**src/rtl/nn_seq_pkg.sv**
```systemverilog
// nn_seq_pkg: shared sizes, FSM state, frame types and argmax helper for the inference sequencer
package nn_seq_pkg;
  localparam int WIDTH       = 4;
  localparam int NFRAC       = 2;
  localparam int INPUT_SIZE  = 16;
  localparam int OUTPUT_SIZE = 5;
  localparam int CLS_W       = $clog2(OUTPUT_SIZE);
  typedef enum logic {RUN, HALT} seq_state_t;
  typedef logic signed [WIDTH-1:0] frame_in_t [INPUT_SIZE];
  typedef logic signed [WIDTH-1:0] frame_out_t [OUTPUT_SIZE];
  function automatic logic [CLS_W-1:0] argmax_idx(input frame_out_t f);
    logic [CLS_W-1:0] idx;
    idx = '0;
    for (int i = 1; i < OUTPUT_SIZE; i++)
      if (f[i] > f[idx]) idx = CLS_W'(i);
    return idx;
  endfunction
endpackage

```
**src/rtl/nn_result_fifo.sv**
```systemverilog
// nn_result_fifo: first-word fall-through result FIFO (ports: clk/reset, push/din, pop/dout, count/full/empty; dout is zero when empty)
module nn_result_fifo #(
  parameter int WIDTH       = 4,
  parameter int OUTPUT_SIZE = 5,
  parameter int FIFO_DEPTH  = 4
) (
  input  logic                                clk,
  input  logic                                reset,
  input  logic                                push,
  input  logic                                pop,
  input  logic signed [WIDTH-1:0]             din [OUTPUT_SIZE],
  output logic signed [WIDTH-1:0]             dout [OUTPUT_SIZE],
  output logic [$clog2(FIFO_DEPTH+1)-1:0]     count,
  output logic                                full,
  output logic                                empty
);
  localparam int AW = $clog2(FIFO_DEPTH);
  localparam int CW = $clog2(FIFO_DEPTH+1);
  logic signed [WIDTH-1:0] r_mem [FIFO_DEPTH][OUTPUT_SIZE];
  logic [AW-1:0] r_wr, r_rd;
  logic [CW-1:0] r_count;
  logic w_push, w_pop;
  assign w_pop  = pop && !empty;
  assign w_push = push && (!full || pop);
  assign count  = r_count;
  assign full   = r_count == CW'(FIFO_DEPTH);
  assign empty  = r_count == '0;
  always_ff @(posedge clk) begin
    if (w_push) r_mem[r_wr] <= din;
  end
  always_ff @(posedge clk) begin
    if (reset) begin
      r_wr    <= '0;
      r_rd    <= '0;
      r_count <= '0;
    end else begin
      if (w_push) r_wr <= r_wr + AW'(1);
      if (w_pop) r_rd <= r_rd + AW'(1);
      r_count <= r_count + CW'(w_push) - CW'(w_pop);
    end
  end
  always_comb begin
    for (int i = 0; i < OUTPUT_SIZE; i++) dout[i] = empty ? '0 : r_mem[r_rd][i];
  end
endmodule

```
**src/rtl/nn_inference_sequencer.sv**
```systemverilog
// nn_inference_sequencer: issues host frames to the network under gap/credit limits, buffers results with argmax, watchdog halts on hang (ports: in_* host, nn_* network, out_* results, inflight/error/clear_error status)
module nn_inference_sequencer
  import nn_seq_pkg::*;
#(
  parameter int FIFO_DEPTH = 4,
  parameter int ISSUE_GAP  = 1,
  parameter int TIMEOUT    = 1024
) (
  input  logic                             clk,
  input  logic                             reset,
  input  logic                             in_valid,
  output logic                             in_ready,
  input  frame_in_t                        in_data,
  output logic                             nn_input_ready,
  output frame_in_t                        nn_input_data,
  input  logic                             nn_output_ready,
  input  frame_out_t                       nn_output_data,
  output logic                             out_valid,
  input  logic                             out_ready,
  output frame_out_t                       out_data,
  output logic [CLS_W-1:0]                 out_class,
  output logic [$clog2(FIFO_DEPTH+1)-1:0]  inflight,
  output logic                             error,
  input  logic                             clear_error
);
  localparam int CW = $clog2(FIFO_DEPTH+1);
  localparam int GW = $clog2(ISSUE_GAP+1);
  localparam int WW = $clog2(TIMEOUT);
  seq_state_t r_state;
  logic r_issue, r_error;
  frame_in_t r_frame;
  logic [GW-1:0] r_gap;
  logic [WW-1:0] r_wd;
  logic [CW-1:0] r_inflight, w_count;
  logic w_full, w_empty, w_accept, w_capture, w_timeout;
  assign in_ready  = !reset && r_state == RUN && r_gap == '0 && !w_full &&
                     ({1'b0, r_inflight} + {1'b0, w_count}) < (CW+1)'(FIFO_DEPTH);
  assign w_accept  = in_valid && in_ready;
  assign w_capture = nn_output_ready && r_state == RUN && r_inflight != '0;
  assign w_timeout = r_state == RUN && r_inflight != '0 && !w_capture && r_wd == WW'(TIMEOUT-1);
  always_ff @(posedge clk) begin
    if (reset) begin
      r_state    <= RUN;
      r_issue    <= 1'b0;
      r_error    <= 1'b0;
      r_frame    <= '{default: '0};
      r_gap      <= '0;
      r_wd       <= '0;
      r_inflight <= '0;
    end else begin
      r_issue    <= w_accept;
      if (w_accept) r_frame <= in_data;
      r_gap      <= w_accept ? GW'(ISSUE_GAP-1) : (r_gap != '0 ? r_gap - GW'(1) : r_gap);
      r_wd       <= (r_state != RUN || r_inflight == '0 || w_capture || w_timeout) ? '0 : r_wd + WW'(1);
      r_inflight <= w_timeout ? '0 : r_inflight + CW'(w_accept) - CW'(w_capture);
      r_state    <= w_timeout ? HALT : (clear_error ? RUN : r_state);
      r_error    <= w_timeout ? 1'b1 : (clear_error && r_state == HALT ? 1'b0 : r_error);
    end
  end
  nn_result_fifo #(
    .WIDTH(WIDTH),
    .OUTPUT_SIZE(OUTPUT_SIZE),
    .FIFO_DEPTH(FIFO_DEPTH)
  ) u_fifo (
    .clk(clk),
    .reset(reset),
    .push(w_capture),
    .pop(out_valid && out_ready),
    .din(nn_output_data),
    .dout(out_data),
    .count(w_count),
    .full(w_full),
    .empty(w_empty)
  );
  assign out_valid      = !w_empty;
  assign out_class      = argmax_idx(out_data);
  assign nn_input_ready = r_issue;
  assign nn_input_data  = r_frame;
  assign inflight       = r_inflight;
  assign error          = r_error;
endmodule

```
**config.mk**
```make
export PLATFORM = ihp-sg13g2
export DESIGN_NAME = nn_inference_sequencer
export DESIGN_NICKNAME = d
export VERILOG_FILES = /design/src/rtl/nn_seq_pkg.sv /design/src/rtl/nn_result_fifo.sv /design/src/rtl/nn_inference_sequencer.sv
export SDC_FILE = /design/constraint.sdc
export NUM_CORES = 1
export LEC_CHECK = 0
export BUFFER_PORTS_ARGS = -buffer_cell sg13g2_buf_1
export CAP_MARGIN = 15
export CORE_MARGIN = 17
export CORE_UTILIZATION = 55
export DETAILED_ROUTE_END_ITERATION = 7
export HOLD_SLACK_MARGIN = 0.05
export PLACE_DENSITY = 0.94
export SETUP_SLACK_MARGIN = 0.2
export SLEW_MARGIN = 20
export SYNTH_ARGS = -nofsm -noshare
export SYNTH_HDL_FRONTEND = slang
export SYNTH_SLANG_ARGS = --single-unit
export TNS_END_PERCENT = 30
```
**constraint.sdc**
```tcl
create_clock -name clk -period 3.5 [get_ports clk]
set_clock_uncertainty 0.2 [all_clocks]
set_input_delay 1.05 -clock clk [delete_from_list [all_inputs] [get_ports clk]]
set_output_delay 1.05 -clock clk [all_outputs]
set_load 0.005 [all_outputs]
```
==> flow_summary_export.csv, run 1 <==
group,metric,value,unit
global_route,antenna_found_initial,0,
power_and_ir_drop,p_clk_share,29.7,%
sta,rsz0062_at_grt,"yes",
logic_synthesis,synth.avg_cell_area,19.32,µm²
routing,routed_via_density,5.877,
layout,syn2layout_area_growth,29.20,%
die,initial_utilization,56.27,%
die,rows,43,
layout,final_area,19570,µm²
routing,drt_iter0_drc,572,
die,chipHeight,200.0,µm
power_and_ir_drop,pwr-share-comb,22.5,%
setup_path,worst-r2r-setup-slack,1410,ps
setup_path,r2r_cells,6,
power_and_ir_drop,ir_worst_vdd,0.006463,V
clock_tree,hold_buffers,0,
sta,finalCritPeriodShare,109.1,%
logic_synthesis,ys_types,41,
power_and_ir_drop,sequentialPowerShare,47.8,%
sta,fin_crit,3819,ps
die,n_tap_cell,0,
routing,dr_total_vias,7293,
layout,finalNetCount,1323,
die,fp.dieW,200.0,µm
logic_synthesis,ys.warnings.count,1,
global_route,track_usage,11.19,%
setup_path,crit_arrival,2570,ps
sta,relSlewSlack,75.32,%
power_and_ir_drop,swShare,22.94,%
place,port_buffers,183,
clock_tree,cts.sinks,170,
routing,drt-total-wl,33820,µm
global_route,grt_start_max_net_pins,17,
routing,drc,0,
setup_path,r2r_start,"inflight[1]",
outcome,status,"finished with violations",
layout,drive_gt1_share,6.205,%
clock_tree,cts-htree-levels,5,
global_route,metal2_usage,32.34,%
global_route,grt_pass1_wl,50720,µm
outcome,violations,"fanout limit, setup timing",
setup_path,reg2reg_to,"u_fifo.r_mem[0][4]",
logic_synthesis,synthCells,784,
setup_path,endpoint,"out_class[0]",
place,hpwlAfterDp,24890,µm
sta,final_max_slew_viol_count,0,
setup_path,worstSetupPathType,"reg2out",
global_route,gr-usage-metal3,14.16,%
setup_path,worst-endpoint-required,2250,ps
global_route,gr-total-overflow,0,
job,max-cap-violations,0,
power_and_ir_drop,power.leakage,608.4,nW
layout,antennaDiodeCount,0,
sta,hold_viol,0,
routing,wire_per_inst,27.26,µm
power_and_ir_drop,switchingPower,1.554,mW
setup_path,cp-end-kind,"output pin",
place,pre_cts_ws,-27.14,ps
setup_path,cp_max_fo,8,
global_route,global_route.usage.metal4,0.3115,%
die,dieArea,39980,µm²
logic_synthesis,yosysSeqAreaShare,54.98,%
sta,worst_slack,-319.0,ps
global_route,grt_pass1_vias,6882,
place,postPlaceCellArea,17780,µm²
clock_tree,clk_path_buf_depth,3,
layout,regArea,8332,µm²
die,io_pins,184,
min_path,hold_class,"reg2reg",
clock_tree,clkTransAtPathRegs,30,ps
clock_tree,cts-root-buf,"buf_8",
sta,setup-violations-final,3,
layout,fillerInstances,1059,
logic_synthesis,synth_area,15150,µm²
clock_tree,cts_tree,"built",
power_and_ir_drop,p_int,5.219,mW
global_route,grt_most_used_layer,"Metal2",
routing,antenna_left,0,
setup_path,critPathLaunchType,"flop",
sta,drv_fanout,1,
sta,worst_pin_slew,618.8,ps
clock_tree,cts_made_buffers,49,
logic_synthesis,ys_ff_latch,170,
die,core,26920,µm²
power_and_ir_drop,powerDensity,346.1,nW/µm²
place,globalplace.congestion,0.4878,
sta,fmax,0.2618,GHz
routing,drt_first_pass_iters,5,
clock_tree,clkLatencyLatePin,370,ps
layout,multi_input_area,6165,µm²
==> synth_stat cells, drive strengths merged <==
cell / n / area share (%)
tiehi: 1 / 0.048
or4: 4 / 0.38
tielo: 1 / 0.048
o21ai: 20 / 1.2
a22oi: 5 / 0.36
nand2: 156 / 7.5
xor2: 7 / 0.67
nand3: 11 / 0.66
inv: 26 / 0.95
or2: 5 / 0.31
xnor2: 9 / 0.86
dfrbpq: 170 / 55
nand2b: 21 / 1.3
a221oi: 12 / 1.1
nor2: 38 / 1.8
mux2: 85 / 10
nor4: 1 / 0.072
a21o: 4 / 0.34
and2: 16 / 0.96
mux4: 21 / 5.3
nand4: 5 / 0.36
or3: 1 / 0.084
nor3: 21 / 1.3
and4: 1 / 0.096
a21oi: 79 / 4.7
nand3b: 3 / 0.25
nor2b: 7 / 0.44
and3: 3 / 0.25
buf: 51 / 3.3
==> repair_timing <==
action / in CTS / in global routing
gates resized for setup: 13 / 2
setup buffers: 20 / 3
pin swaps: 6 / 1
endpoints found under the setup margin: 3 / 3
==> final cells by class <==
cell class / count / share of cell area [%]
repair buffers: 280 / 10.88
flip-flops and latches: 170 / 42.57
clock inverters: 10 / 0.2781
tie cells: 171 / 6.342
clock buffers: 49 / 7.686
multi-input cells: 535 / 31.50
inverters: 26 / 0.7417
==> worst max-delay path, stage by stage (launching register included) <==
cell and delay (ps):
dfrbpq_2 210, buf_8 110, mux4_1 260, buf_4 100, buf_1 120, or2_1 130, o21ai_1 100, o21ai_1 90
o21ai_1 160, and3_1 150, mux2_2 130, nor2_2 40, buf_1 80, buf_1 60, buf_1 60, buf_1 60
buf_1 60, buf_1 60, buf_1 60, a21oi_1 60, buf_1 90
==> power groups by stage <==
stage	Sequential [mW]	Clock (mW)	Combinational, mW
after floorplan	3.19	0	1.07
after global placement	3.24	0	1.33
after detailed placement	3.25	0	1.38
after CTS	3.23	2.01	1.46
after global routing	3.26	2.11	1.63
final	3.24	2.01	1.52
==> cell families after synthesis <==
kind of cell,synth area share (%)
other,0.09583
and+or+nand+nor,15.85
AOI/OAI and AO/OA,7.773
xor gates and xnor gates,1.533
buffers and inverters,4.265
muxes,15.50
DFF,54.98
==> how the worst min path moves through the flow <==
stage,startpoint,end,slack (ps),cells past startpoint
finish,r_wd[0],r_wd[0],100,1
CTS,nn_input_data[44],nn_input_data[44],100,2
global route,nn_input_data[4],nn_input_data[4],110,2
detailed placement,nn_input_data[44],nn_input_data[44],90,2
floorplan,r_wd[0],r_wd[0],70,1
global placement,nn_input_data[31],nn_input_data[31],80,2
==> per-layer routing <==
layer / routed length (µm) / vias to the layer above
Metal1: - / 3595
Metal2: 19430 / 3340
Metal3: 12170 / 355
Metal4: 2179 / 3
Metal5: 42 / -
==> placed cells by master (no fill, tap or decap), types with 5 or more instances in the layout <==
master    instances
a21oi_1          79
a221oi_1         12
a22oi_1           5
and2_1           16
buf_1           268
buf_16           16
buf_2             5
buf_8            37
dfrbpq_1        168
inv_1            34
mux2_1           82
mux4_1           21
nand2_1         153
nand2b_1         19
nand3_1          11
nand4_1           5
nor2_1           37
nor2b_1           6
nor3_1           20
o21ai_1          20
tiehi           170
xnor2_1           9
xor2_1            7
==> state kept, by name, indices dropped and copies added, names as in the netlist, named ones only <==
signal,cells
r_state,1
nn_input_ready,1
u_fifo.r_rd,2
r_gap,1
u_fifo.count,3
inflight,3
r_wd,10
u_fifo.r_wr,2
nn_input_data,64
error,1
u_fifo.r_mem,80
==> metrics by stage <==
step / std cells / power (mW) / setup TNS, ps / utilization [%] / hold WS [ps]
after CTS: 1238 / 6.707 / -675.6 / 72.58 / 95.83
after global routing: 1241 / 7.000 / -1294 / 72.71 / 107.0
after detailed placement: 1159 / 4.629 / -39.31 / 66.04 / 88.24
after floorplan: 953 / 4.255 / 0 / - / 69.59
final: 1241 / 6.773 / -874.7 / 72.71 / 95.61
after global placement: 1159 / 4.572 / 0 / 66.04 / 84.03
Power figures use the tool's default switching activity.
==> run 2: changes to the inputs <==
--- a/config.mk
+++ b/config.mk
@@ -9,9 +9,10 @@
 export CAP_MARGIN = 15
 export CORE_MARGIN = 17
 export CORE_UTILIZATION = 55
+export CTS_CLUSTER_DIAMETER = 100
 export DETAILED_ROUTE_END_ITERATION = 7
 export HOLD_SLACK_MARGIN = 0.05
-export PLACE_DENSITY = 0.94
+export PLACE_DENSITY = 0.82
 export SETUP_SLACK_MARGIN = 0.2
 export SLEW_MARGIN = 20
 export SYNTH_ARGS = -nofsm -noshare
==> flow_summary_export.csv, run 2 (synthesized netlist as in run 1, its figures left out) <==
group,metric,value,unit
outcome,status,"finished with violations",
outcome,violations,"fanout limit, setup timing",
sta,finalCritPeriodShare,106.2,%
global_route,grt_pass1_wl,48810,µm
routing,drt_iter0_drc,426,
setup_path,critPathLaunchType,"flop",
place,port_buffers,183,
sta,rsz0062_at_grt,"yes",
min_path,hp-start,"nn_input_data[8]",
clock_tree,clkTransAtPathRegs,30,ps
layout,antennaDiodeCount,0,
sta,drv_fanout,1,
clock_tree,cts.sinks,170,
clock_tree,cts-htree-levels,5,
routing,drt-total-wl,32240,µm
die,fp.dieW,200.0,µm
layout,layout_common_cells,"buf_1 (264), tiehi (170), dfrbpq_1 (168)",
global_route,grt_start_max_net_pins,17,
place,hpwlAfterDp,24470,µm
setup_path,reg2reg_to,"u_fifo.r_mem[0][9]",
layout,largest_reg_flops,80,
clock_tree,cts_tree,"built",
routing,dr_total_vias,6983,
clock_tree,cts_made_buffers,49,
sta,final_max_slew_viol_count,0,
setup_path,worst-endpoint-required,2250,ps
routing,drt_first_pass_iters,4,
setup_path,r2r_start,"inflight[0]",
setup_path,cp_max_fo,4,
min_path,min_path_cells,2,
power_and_ir_drop,swShare,22.83,%
global_route,grt_pass1_vias,6912,
setup_path,worst-r2r-setup-slack,1430,ps
setup_path,slowest_delay,250,ps
sta,hold_viol,0,
layout,drive_gt1_share,6.780,%
clock_tree,clkLatencyLatePin,370,ps
routing,drc,0,
die,chipHeight,200.0,µm
layout,top_register,"u_fifo.r_mem",
sta,fin_setup_tns,-604.2,ps
die,n_tap_cell,0,
layout,syn2layout_area_growth,29.20,%
setup_path,worstSetupPathType,"reg2out",
setup_path,crit_arrival,2470,ps
routing,antenna_left,0,
die,dieArea,39980,µm²
power_and_ir_drop,sequentialPowerShare,47.9,%
power_and_ir_drop,p_clk_share,29.7,%
setup_path,slowest_stage,"mux4_1",
die,io_pins,184,
setup_path,r2r_cells,6,
power_and_ir_drop,pwr-share-comb,22.4,%
sta,worst_slack,-216.1,ps
sta,worst_pin_slew,564.4,ps
global_route,track_usage,10.64,%
sta,fin_crit,3716,ps
place,globalplace.congestion,0.4844,
routing,wire_per_inst,26.02,µm
setup_path,cp-end-kind,"output pin",
routing,routed_via_density,5.636,
sta,setup-violations-final,3,
die,initial_utilization,56.27,%
min_path,min_to,"nn_input_data[8]",
clock_tree,clk_path_buf_depth,3,
sta,relSlewSlack,77.49,%
power_and_ir_drop,switchingPower,1.544,mW
power_and_ir_drop,power.leakage,585.1,nW
sta,fmax,0.2691,GHz
min_path,hold_class,"reg2reg",
power_and_ir_drop,ir_worst_vdd,0.003813,V
layout,finalNetCount,1321,
global_route,antenna_found_initial,0,
clock_tree,hold_buffers,0,
die,rows,43,
die,core,26920,µm²
power_and_ir_drop,powerDensity,345.5,nW/µm²
clock_tree,cts-root-buf,"buf_8",
power_and_ir_drop,p_int,5.217,mW
layout,final_common_cell,"buf_1",
layout,fin_util,72.71,%
setup_path,crit_chain,"buf_8 > mux4_1 > nand2b_2 > and2_1 > a221oi_1 > mux2_2 > nand2_2 > mux2_2 > nor2_2 > mux2_1 > a221oi_1 > and2_1 > buf_2",
global_route,gr-total-overflow,0,
job,max-cap-violations,0,
==> run 2: metrics by stage <==
stage	power, mW	hold slack [ps]	cells	cell area [µm²]	setup slack (ps)
after global routing	7.011	103.0	1239	19570	-403.7
final	6.762	95.03	1239	19570	-216.1
after detailed placement	4.626	87.83	1158	17770	98.59
after CTS	6.720	97.30	1236	19510	-185.8
after global placement	4.591	83.55	1158	17770	111.8
after floorplan	4.255	69.59	953	16370	274.3
==> run 2: worst max-delay path, delay by kind of cell, from the launching register on <==
| family | cells | cell delay, ps |
|---|---|---|
| AOI/OAI and AO/OA | 2 | 380 |
| muxes | 4 | 880 |
| buffers and inverters | 2 | 160 |
| DFF | 1 | 210 |
| and+or+nand+nor | 5 | 480 |
==> run 2: metal layers <==
layer,vias to the layer above,GRT usage (%),wire (µm)
Metal1,3585,-,-
Metal2,3191,28.87,18280
Metal4,0,0.1780,1378
Metal3,207,15.03,12580
Metal5,-,0,0
==> run 2: power groups by stage <==
stage                     Combinational (mW)  Clock [mW]  Sequential [mW]
after floorplan                         1.07           0             3.19
after global placement                  1.34           0             3.25
after detailed placement                1.37           0             3.25
after CTS                               1.46        2.02             3.24
after global routing                    1.64        2.12             3.26
final                                   1.52        2.01             3.24
==> run 2: worst max path at each step <==
| stage | from | to | slack, ps | cells past startpoint |
|---|---|---|---|---|
| 6_report | flop | out_class[2] | -220 | 13 |
| 5_1_grt | flop | out_class[0] | -400 | 14 |
| 4_1_cts | flop | out_class[2] | -190 | 13 |
| 3_5_place_dp | flop | out_class[2] | 100 | 13 |
| 3_3_place_gp | flop | out_class[2] | 110 | 13 |
| 2_1_floorplan | flop | out_class[2] | 270 | 13 |
==> run 2: repair_timing <==
item,CTS,global route
endpoints found under the setup margin,3,3
cloned,0,0
pin swaps,5,6
resized for setup,13,10
setup buffers,19,3
==> run 2: cell type report <==
type | count | area, µm²
Sequential cell | 170 | 8332
Fill cell | 1161 | 7347
Multi-Input combinational cell | 535 | 6185
Timing Repair Buffer | 278 | 2107
Clock buffer | 49 | 1504
Tie cell | 171 | 1241
Inverter | 26 | 147.0
Clock inverter | 10 | 54.43
